File: src/rtl/hcsr04_responder.sv
// Sensor-side HC-SR04 emulator: accepts a trigger pulse, waits out the burst
// delay, then answers with an echo whose width encodes distance_cm.
module hcsr04_responder #(
  parameter int unsigned TRIG_MIN_CYC = 500,
  parameter int unsigned ECHO_DELAY   = 10000,
  parameter int unsigned CYC_PER_CM   = 2900,
  parameter int unsigned MAX_CM       = 400,
  parameter int unsigned TIMEOUT_CYC  = 1900000,
  parameter int unsigned HOLDOFF_CYC  = 500000
) (
  input  logic       clk,
  input  logic       reset_n,
  input  logic       trigger,
  input  logic [8:0] distance_cm,
  output logic       echo,
  output logic       busy,
  output logic       trig_err,
  output logic       trig_ignored
);

  localparam int CW = 22;
  localparam logic [CW-1:0] ONE        = CW'(1);
  localparam logic [CW-1:0] CNT_MAX    = '1;
  localparam logic [CW-1:0] TRIG_MIN   = CW'(TRIG_MIN_CYC);
  localparam logic [CW-1:0] DELAY_LAST = CW'(ECHO_DELAY - 1);
  localparam logic [CW-1:0] HOLD_LAST  = CW'(HOLDOFF_CYC - 1);
  localparam logic [CW-1:0] TIMEOUT    = CW'(TIMEOUT_CYC);
  localparam logic [8:0]    MAX_D      = 9'(MAX_CM);

  typedef enum logic [2:0] {
    S_IDLE  = 3'd0,
    S_TRIG  = 3'd1,
    S_BURST = 3'd2,
    S_ECHO  = 3'd3,
    S_HOLD  = 3'd4
  } state_t;

  state_t          state, state_nx;
  logic [CW-1:0]   cnt, cnt_nx;
  logic [8:0]      dist_q;
  logic [CW-1:0]   echo_last;
  logic            latch_dist;
  logic            echo_nx, busy_nx, err_nx, ign_nx;

  // Two-flop synchronizer plus one delay stage for rising-edge detection
  logic trig_m, trig_s, trig_s_d, trig_rise;

  always_ff @(posedge clk or negedge reset_n) begin
    if (!reset_n) begin
      trig_m   <= 1'b0;
      trig_s   <= 1'b0;
      trig_s_d <= 1'b0;
    end else begin
      trig_m   <= trigger;
      trig_s   <= trig_m;
      trig_s_d <= trig_s;
    end
  end

  assign trig_rise = trig_s & ~trig_s_d;

  // Echo length from the latched distance; zero or beyond range reads as no target
  logic [CW-1:0] prod, len_calc;
  assign prod     = CW'(32'(dist_q) * CYC_PER_CM);
  assign len_calc = (dist_q == 9'd0 || dist_q > MAX_D) ? TIMEOUT : prod;

  always_ff @(posedge clk or negedge reset_n) begin
    if (!reset_n) begin
      state        <= S_IDLE;
      cnt          <= '0;
      dist_q       <= '0;
      echo_last    <= '0;
      echo         <= 1'b0;
      busy         <= 1'b0;
      trig_err     <= 1'b0;
      trig_ignored <= 1'b0;
    end else begin
      state        <= state_nx;
      cnt          <= cnt_nx;
      echo         <= echo_nx;
      busy         <= busy_nx;
      trig_err     <= err_nx;
      trig_ignored <= ign_nx;
      if (latch_dist)
        dist_q <= distance_cm;
      if (state == S_BURST && state_nx == S_ECHO)
        echo_last <= len_calc - ONE;
    end
  end

  // Next state: cnt is reloaded on every transition
  always_comb begin
    state_nx   = state;
    cnt_nx     = cnt;
    latch_dist = 1'b0;
    case (state)
      S_IDLE: begin
        if (trig_rise) begin
          state_nx = S_TRIG;
          cnt_nx   = ONE;
        end
      end
      S_TRIG: begin
        if (trig_s) begin
          if (cnt != CNT_MAX)
            cnt_nx = cnt + ONE;
        end else if (cnt >= TRIG_MIN) begin
          state_nx   = S_BURST;
          cnt_nx     = '0;
          latch_dist = 1'b1;
        end else begin
          state_nx = S_IDLE;
          cnt_nx   = '0;
        end
      end
      S_BURST: begin
        if (cnt == DELAY_LAST) begin
          state_nx = S_ECHO;
          cnt_nx   = '0;
        end else begin
          cnt_nx = cnt + ONE;
        end
      end
      S_ECHO: begin
        if (cnt == echo_last) begin
          state_nx = S_HOLD;
          cnt_nx   = '0;
        end else begin
          cnt_nx = cnt + ONE;
        end
      end
      S_HOLD: begin
        if (cnt == HOLD_LAST) begin
          state_nx = S_IDLE;
          cnt_nx   = '0;
        end else begin
          cnt_nx = cnt + ONE;
        end
      end
      default: begin
        state_nx = S_IDLE;
        cnt_nx   = '0;
      end
    endcase
  end

  // Outputs are registered from the next state so echo rises on the edge entering ECHO
  always_comb begin
    echo_nx = (state_nx == S_ECHO);
    busy_nx = (state_nx != S_IDLE);
    err_nx  = (state == S_TRIG) && !trig_s && (cnt < TRIG_MIN);
    ign_nx  = trig_rise &&
              (state == S_BURST || state == S_ECHO || state == S_HOLD);
  end

endmodule

File: config.mk
export PLATFORM = asap7
export DESIGN_NAME = hcsr04_responder
export DESIGN_NICKNAME = d
export VERILOG_FILES = /design/src/rtl/hcsr04_responder.sv
export SDC_FILE = /design/constraint.sdc
export NUM_CORES = 1
export LEC_CHECK = 0
export ABC_CLOCK_PERIOD_IN_PS = 854
export BUFFER_PORTS_ARGS = -buffer_cell BUFx4_ASAP7_75t_R
export CORE_MARGIN = 1.2
export CORE_UTILIZATION = 25
export CORNER = TC
export CTS_CLUSTER_SIZE = 10
export DETAILED_ROUTE_END_ITERATION = 6
export GPL_TIMING_DRIVEN = 0
export SYNTH_ARGS = -nofsm -noshare
export SYNTH_HDL_FRONTEND = slang
export SYNTH_SLANG_ARGS = --single-unit
File: constraint.sdc
# times in ps, capacitances in fF
create_clock -name clk -period 854 [get_ports clk]
set_input_delay 85.4 -clock clk [delete_from_list [all_inputs] [get_ports clk]]
set_output_delay 85.4 -clock clk [all_outputs]
set_load 0.5 [all_outputs]
* Yosys cells after proc, flatten, opt, wreduce, memory -nomap -nowiden *
Index checks and enable logic that the tools add are counted.

operators by class
  eq/ne operators = 11
  magnitude comparators = 3
  reductions and logical operators = 12
  bitwise gates (word level) = 2
  $add $sub $neg = 2
  multipliers = 1
  mux-type cells = 18

operator list
  kind                                                  number
  two-way mux 22 bit                                    6
  one-hot mux 22 bit (5 select lines)                   1
  adder 22 x 1 -> 22 bit, second input constant         1
  == test 22 x 14 -> 1 bit, second input constant       1
  == test 22 x 19 -> 1 bit, second input constant       1
  == test 22 bit                                        1
  >= comparator 22 x 9 -> 1 bit, second input constant  1
  < comparator 22 x 9 -> 1 bit, second input constant   1
  != test 22 bit, second input constant                 1
  subtractor 21 x 1 -> 22 bit, second input constant    1
  two-way mux 21 bit                                    1
  multiplier 9 x 10 -> 19 bit, second input constant    1
  two-way mux 3 bit                                     5
  one-hot mux 3 bit (5 select lines)                    1
  == test 3 x 2 -> 1 bit, second input constant         3
  greater-than comparator 9 bit, second input constant  1
  logical NOT 9 bit                                     1
  logical AND 1 bit                                     4
  == test 3 x 1 -> 1 bit, second input constant         1
  == test 3 bit, second input constant                  1
  logical NOT 3 bit                                     1
  logical OR 1 bit                                      3
  two-way mux 1 bit                                     3
  != test 3 bit, second input constant                  1
  7 further kinds                                       7

word-level totals
  output and inout bits = 4
  logic and storage cells = 60
  bits of input ports = 12
  register bits after elaboration = 63

* Longest topological paths before layout *
Gate-level depths: netlist of run 1.

  word-level depth = 6
  gate-level depth with buffers = 19
  mapped depth without buffers = 18

* Worst setup path after synthesis of run 1 *
Ideal clock, no wire load.

  kind = reg2reg
  from = reg dist_q[5]
  to = reg echo_last[18]
  stages on the path, launching flop included = 19
  required time = 835.2 ps
  period minus slack after synthesis = 678.3 ps
  arrival time = 659.5 ps
  slack = 175.7 ps
  cell sequence = DFFASRHQNx1 BUFx2 BUFx2 XOR2x2 XNOR2x2 FAx1 INVx1 FAx1 INVx1 FAx1 MAJx2 MAJx2 MAJx2 MAJx2 MAJx2 MAJx2 OA222x2 XOR2x2 OA21x2

between the ends
  longest elaborated chain between the ends = 4
  elaborated cells on any way between the ends = 6

RTL lines
  element                                                              line  source
  start: declaration                                                   40    logic [8:0] dist_q;
  start signal: assignment                                             85    dist_q <= distance_cm;
  branches (longest 2 deep; another with multiplier 9 x 10 -> 19 bit)  --
  two-way mux 21 bit *                                                 65    assign len_calc = (dist_q == 9'd0 || dist_q > MAX_D) ? TIMEOUT : prod;
  subtractor 21 x 1 -> 22 bit *                                        87    echo_last <= len_calc - ONE;
  end signal: assignment                                               87
  end: declaration                                                     41    logic [CW-1:0] echo_last;

Every way passes the cells marked *.
A chain may end at the register's enable or synchronous reset.

* Worst setup path after layout of run 1 *
Ends and elaborated chain as after synthesis.

==> results of run 1 <==
==> report_power, final <==
group          total (mW)  switching (mW)  internal [mW]  leakage, nW
Sequential         0.0513         0.00159         0.0497         8.80
Clock              0.0678          0.0320         0.0358         2.24
Combinational      0.0143         0.00858        0.00568         63.1
==> flip-flops by register name (all words and copies together) (netlist names), 3 cells and up <==
name and cells:
cnt 22, state 3, echo_last 20, dist_q 9
==> synth_stat cells (all sizes together) (2+ instances only) <==
library cell  number
DFFASRHQN         61
INV               60
AND2              33
XNOR2             33
XOR2              30
AND3              28
AO21              28
NAND2             27
OA21              25
BUF               22
FA                20
OR3               20
NOR2              18
OR2               17
MAJ               16
OR4               15
OAI21             10
AND4               7
AOI21              6
OR5                6
OA211              5
OAI22              4
AND5               3
AO221              3
AO22               3
NOR3               3
AO32               2
AOI211             2
AOI22              2
OA22               2
==> final timing paths <==
kind	slack, ps	depth (start not counted)	end
max	127	18	echo_last[18]$_DFFE_PN0P_
min	28	1	trig_m$_DFF_PN0_
max reg2reg	127	18	echo_last[18]$_DFFE_PN0P_
min reg2reg	47	1	trig_s$_DFF_PN0_
max in group asynchronous	767	1	echo_last[8]$_DFFE_PN0P_
min in group asynchronous	44	1	trig_m$_DFF_PN0_
==> worst reg2reg max path, stage delays in order, from the launching register on <==
cell,delay (ps)
DFFASRHQNx1,71
BUFx2,42
BUFx2,42
XOR2x2,51
XNOR2x2,44
FAx1,39
INVx1,18
FAx1,68
INVx1,20
FAx1,33
MAJx2,41
MAJx2,31
MAJx2,30
MAJx2,31
MAJx2,30
MAJx2,31
OA222x2,33
XOR2x2,33
OA21x2,20
==> kinds of logic after synthesis <==
family | Yosys count | synth area share, %
simple gates | 178 | 23.2
fa+ha+maj | 36 | 8.69
other cells | 1 | 0.0615
compound gates | 96 | 15.1
xor+xnor | 63 | 14.3
buf+inv | 82 | 6.19
flops | 61 | 32.5
==> metrics by stage <==
step	total power [mW]	worst slack [ps]	hold slack (ps)
after global placement	0.0670	134	48.1
final	0.133	127	27.9
after floorplan	0.0625	176	46.6
after global routing	0.139	101	23.2
after detailed placement	0.0671	132	48.7
after CTS	0.135	125	26.2
==> cell type report <==
class,instances,area share (%)
Tap cell,122,4.41
Sequential cell,61,28.7
Inverter,60,3.33
Clock buffer,14,2.04
Clock inverter,2,0.199
Multi-Input combinational cell,373,54.0
Tie cell,61,3.31
Buffer,22,2.13
Timing Repair Buffer,15,1.90
==> layer usage <==
metal  part of all wire, %  global-route usage, %  wire length [µm]
M5                     1.1                   1.06                15
M4                     6.9                   1.17                94
M6                       0                      0                 0
M3                      50                   9.18               681
M2                      42                   11.4               581
M7                       0                      0                 0
==> metrics.yaml, run 1 <==
power:
  p_leak_nw: 74.1
  vdd_drop_max_mv: 0.534
  p_per_area_nw_per_um2: 1650
detailed_routing:
  vias: 4738
  wire_per_inst_um: 1.88
  via_per_inst: 6.49
  first_pass_iters: 4
  first_iter_violations: 114
  ant_nets: 0
  routed_wl_mm: 1.37
  drc: 0
timing:
  fin_crit_sh_pct: 85.2
  setup_viol: 0
  finalHoldViolations: 0
  tightest_slew_ps: 156
  fmax_mhz: 1380
  skew_ps: 4.58
  fin_tns_setup_ps: 0
  rsz0062_at_grt: "no"
  relSlewSlack_pct: 51.2
  min_period_ps: 727
  slew_violations: 0
placement:
  numPortBuffers: 15
  dp.cells: 714
  gp_congestion: 0.550
  place_area_um2: 78.9
  hpwl_mm: 1.07
logic_synthesis:
  synthArstFlopShare_pct: 100
  ys_ff_latch: 61
  synth_cell_type_count: 44
  synth_top_area_share_pct: 32.5
  synth_flop_cell: "DFFASRHQNx1"
  netlist_area_um2: 71.2
  yosysSeqAreaShare_pct: 32.5
  synth_area_leader_cell: "DFFASRHQNx1"
  synth_area_per_cell_um2: 0.138
  synthTopCellsByArea: "DFFASRHQNx1, XNOR2x2, XOR2x2"
  ys_warn_count: 1
  synth_cells: 517
cts:
  cts_setup_buffers: 0
  clk_pin_slew_ps: 22
  cts_hold_buf: 0
  h-tree-depth: 3
  cts-root-buf: "BUFx4"
  cts_made_buffers: 9
  cts_buffer_depth: 2
  clock-sinks: 61
  ctsResizeCount: 0
  cts_tree: "built"
  clk_latency_ps: 63
critical_path:
  cpLargestDelayFamily: "adder cells"
  endpoint_kind: "flip-flop"
  cpPeakStageDelay_ps: 71
  cpMaxStageDelayCell: "DFFASRHQNx1"
  arrival_ps: 772
  crit_fanout: 10
  path_buf_inv: 4
  crit_type: "flip-flop to flip-flop"
  cp-start-kind: "flip-flop"
  crit_chain: "BUFx2 > BUFx2 > XOR2x2 > XNOR2x2 > FAx1 > INVx1 > FAx1 > INVx1 > FAx1 > MAJx2 > MAJx2 > MAJx2 > MAJx2 > MAJx2 > MAJx2 > OA222x2 > XOR2x2 > OA21x2"
  crit_required_ps: 899
  cp-startpoint: "dist_q[5]$_DFFE_PN0P_"
  cpMostUsedCell: "MAJx2"
  r2r-start: "dist_q[5]$_DFFE_PN0P_"
cells_and_area:
  nNetsFinal: 635
  finalNonFillerCells: 730
  insertedDiodeCount: 0
  area_growth_pct: 13.4
  finalInstanceArea_um2: 80.7
  drive_gt1_share_pct: 35.9
  multi_input_area_um2: 43.6
  seqCellArea_um2: 23.1
  final_util_pct: 29.2
  fill_cells: 1289
  final_cell_mix: "DFFASRHQNx1, TIEHIx1, INVx1"
job:
  maxCapViolations: 0
floorplan:
  core_area_um2: 277
  die_w_um: 19.3
  die_h_um: 19.3
  ioPinCount: 16
  start_util_pct: 25.7
  placementRows: 61
  die_area_um2: 371
global_route:
  grt_overflow: 0
  grt_max_degree: 62
  grt_pass1_vias: 4386
  grt_usage_pct: 4.68
  grt_pass1_wl_mm: 2.22
hold_path:
  hp-start: "trigger"
  hold_path_class: "input port to flip-flop"
run_status:
  outcome: "finished clean"
Power figures use the tool's default switching activity.
==> inputs of run 2 (changes only) <==
CORE_ASPECT_RATIO = 1.4   (was unset)
==> metrics.yaml, run 2 (synthesis gave the netlist of run 1 again) <==
cts:
  h-tree-depth: 3  # unchanged
  clk_latency_ps: 65  # was 63 ps
  cts_setup_buffers: 0  # unchanged
  cts_made_buffers: 9  # unchanged
  cts_hold_buf: 0  # unchanged
  clk_pin_slew_ps: 25  # was 22 ps
  clock-sinks: 61  # unchanged
  ctsResizeCount: 0  # unchanged
  cts_buffer_depth: 2  # unchanged
  cts_tree: "built"  # unchanged
  cts-root-buf: "BUFx4"  # unchanged
critical_path:
  cpPeakStageDelay_ps: 72  # was 71 ps
  cpMostUsedCell: "MAJx2"  # unchanged
  crit_chain: "BUFx2 > BUFx2 > XOR2x2 > XNOR2x2 > FAx1 > INVx1 > FAx1 > INVx1 > FAx1 > MAJx2 > MAJx2 > MAJx2 > MAJx2 > MAJx2 > MAJx2 > OA222x2 > XOR2x2 > OA21x2"  # unchanged
  cpMaxStageDelayCell: "DFFASRHQNx1"  # unchanged
  cp-start-kind: "flip-flop"  # unchanged
  arrival_ps: 775  # was 772 ps
  crit_fanout: 10  # unchanged
  crit_required_ps: 902  # was 899 ps
  endpoint_kind: "flip-flop"  # unchanged
  crit_type: "flip-flop to flip-flop"  # unchanged
timing:
  skew_ps: 4.37  # was 4.58 ps
  finalHoldViolations: 0  # unchanged
  fin_crit_sh_pct: 85.1  # was 85.2%
  tightest_slew_ps: 170  # was 156 ps
  setup_viol: 0  # unchanged
  slew_violations: 0  # unchanged
  rsz0062_at_grt: "no"  # unchanged
  fmax_mhz: 1380  # about the same
  min_period_ps: 727  # about the same
  fin_tns_setup_ps: 0  # unchanged
  relSlewSlack_pct: 47.0  # was 51.2%
cells_and_area:
  largest_reg_flops: 22  # unchanged
  top_register: "cnt"  # unchanged
  area_growth_pct: 14.2  # was 13.4%
  reg_top3: "cnt: 22 flops, echo_last: 20 flops, dist_q: 9 flops"  # unchanged
  drive_gt1_share_pct: 35.9  # unchanged
  final_util_pct: 29.0  # was 29.2%
  final_cell_mix: "DFFASRHQNx1, TIEHIx1, INVx1"  # unchanged
  insertedDiodeCount: 0  # unchanged
  fill_cells: 1343  # was 1289
  nNetsFinal: 635  # unchanged
detailed_routing:
  vias: 4727  # was 4738
  ant_nets: 0  # unchanged
  wire_per_inst_um: 1.86  # was 1.88 µm
  routed_wl_mm: 1.41  # was 1.37 mm
  first_pass_iters: 3  # was 4
  via_per_inst: 6.27  # was 6.49
  first_iter_violations: 156  # was 114
  drc: 0  # unchanged
floorplan:
  die_w_um: 16.7  # was 19.3 µm
  placementRows: 73  # was 61
  die_area_um2: 372  # was 371 µm²
  core_area_um2: 280  # was 277 µm²
  die_h_um: 22.4  # was 19.3 µm
  ioPinCount: 16  # unchanged
  start_util_pct: 25.4  # was 25.7%
global_route:
  grt_max_degree: 62  # unchanged
  grt_pass1_wl_mm: 2.24  # was 2.22 mm
  grt_usage_pct: 4.71  # was 4.68%
  grt_pass1_vias: 4386  # unchanged
  grt_overflow: 0  # unchanged
placement:
  numPortBuffers: 15  # unchanged
  gp_congestion: 0.544  # was 0.550
  hpwl_mm: 1.11  # was 1.07 mm
power:
  power_mw: 0.130  # was 0.133 mW
  p_leak_nw: 73.9  # was 74.1 nW
  p_per_area_nw_per_um2: 1600  # was 1650 nW/µm²
  vdd_drop_max_mv: 0.616  # was 0.534 mV
job:
  maxCapViolations: 0  # unchanged
run_status:
  outcome: "finished clean"  # unchanged
hold_path:
  hold_path_class: "input port to flip-flop"  # unchanged
-- run 2: per-stage QoR --
step           instance area [µm²]  hold WS, ps  std cells  worst slack, ps
2_1_floorplan                 73.8         46.6        577              176
3_3_place_gp                  79.6         48.5        738              137
3_5_place_dp                  79.6         48.2        738              133
4_1_cts                       81.2         23.8        754              128
5_1_grt                       81.2         19.8        754              105
6_report                      81.2         25.8        754              127
-- run 2: worst max-delay path, delay by kind of cell (launching register included) --
| family | cells | cell delay [ps] |
|---|---|---|
| adders and majority gates | 9 | 333 |
| xor gates and xnor gates | 3 | 126 |
| buffers and inverters | 4 | 119 |
| DFF | 1 | 72 |
| AOI/OAI and AO/OA | 2 | 53 |
-- run 2: worst paths after layout --
kind / slack, ps / end / start / depth (start not counted)
max: 127 / echo_last[18]$_DFFE_PN0P_ / dist_q[5]$_DFFE_PN0P_ / 18
min: 26 / trig_m$_DFF_PN0_ / trigger / 1
max reg2reg: 127 / echo_last[18]$_DFFE_PN0P_ / dist_q[5]$_DFFE_PN0P_ / 18
min reg2reg: 47 / trig_s$_DFF_PN0_ / trig_m$_DFF_PN0_ / 1
max in group asynchronous: 761 / cnt[4]$_DFFE_PN0P_ / reset_n / 1
min in group asynchronous: 41 / busy$_DFF_PN0_ / reset_n / 1
-- run 2: area by class of cell --
cell class / instances / area (µm²) / share of cell area [%]
clock inverters: 6 / 0.554 / 0.682
inverters: 60 / 2.68 / 3.30
tie cells: 61 / 2.67 / 3.28
multi-input cells: 373 / 43.6 / 53.6
clock buffers: 10 / 1.12 / 1.38
repair buffers: 15 / 1.53 / 1.88
plain buffers: 22 / 1.72 / 2.12
well taps: 146 / 4.26 / 5.24
flip-flops and latches: 61 / 23.1 / 28.5
-- run 2: report_power, final --
part	leakage, nW	total [mW]	switching, mW	internal [mW]
Combinational	63.1	0.0144	0.00870	0.00568
Clock	2.05	0.0646	0.0371	0.0274
Sequential	8.80	0.0512	0.00159	0.0496
Total	73.9	0.130	0.0474	0.0827
-- run 2: metal layers --
layer	wire (µm)	share of wire (%)	GRT usage [%]
M6	0	0	0
M4	57	4.1	1.19
M7	0	0	0
M3	808	58	10.9
M5	21	1.5	1.07
M2	517	37	9.42
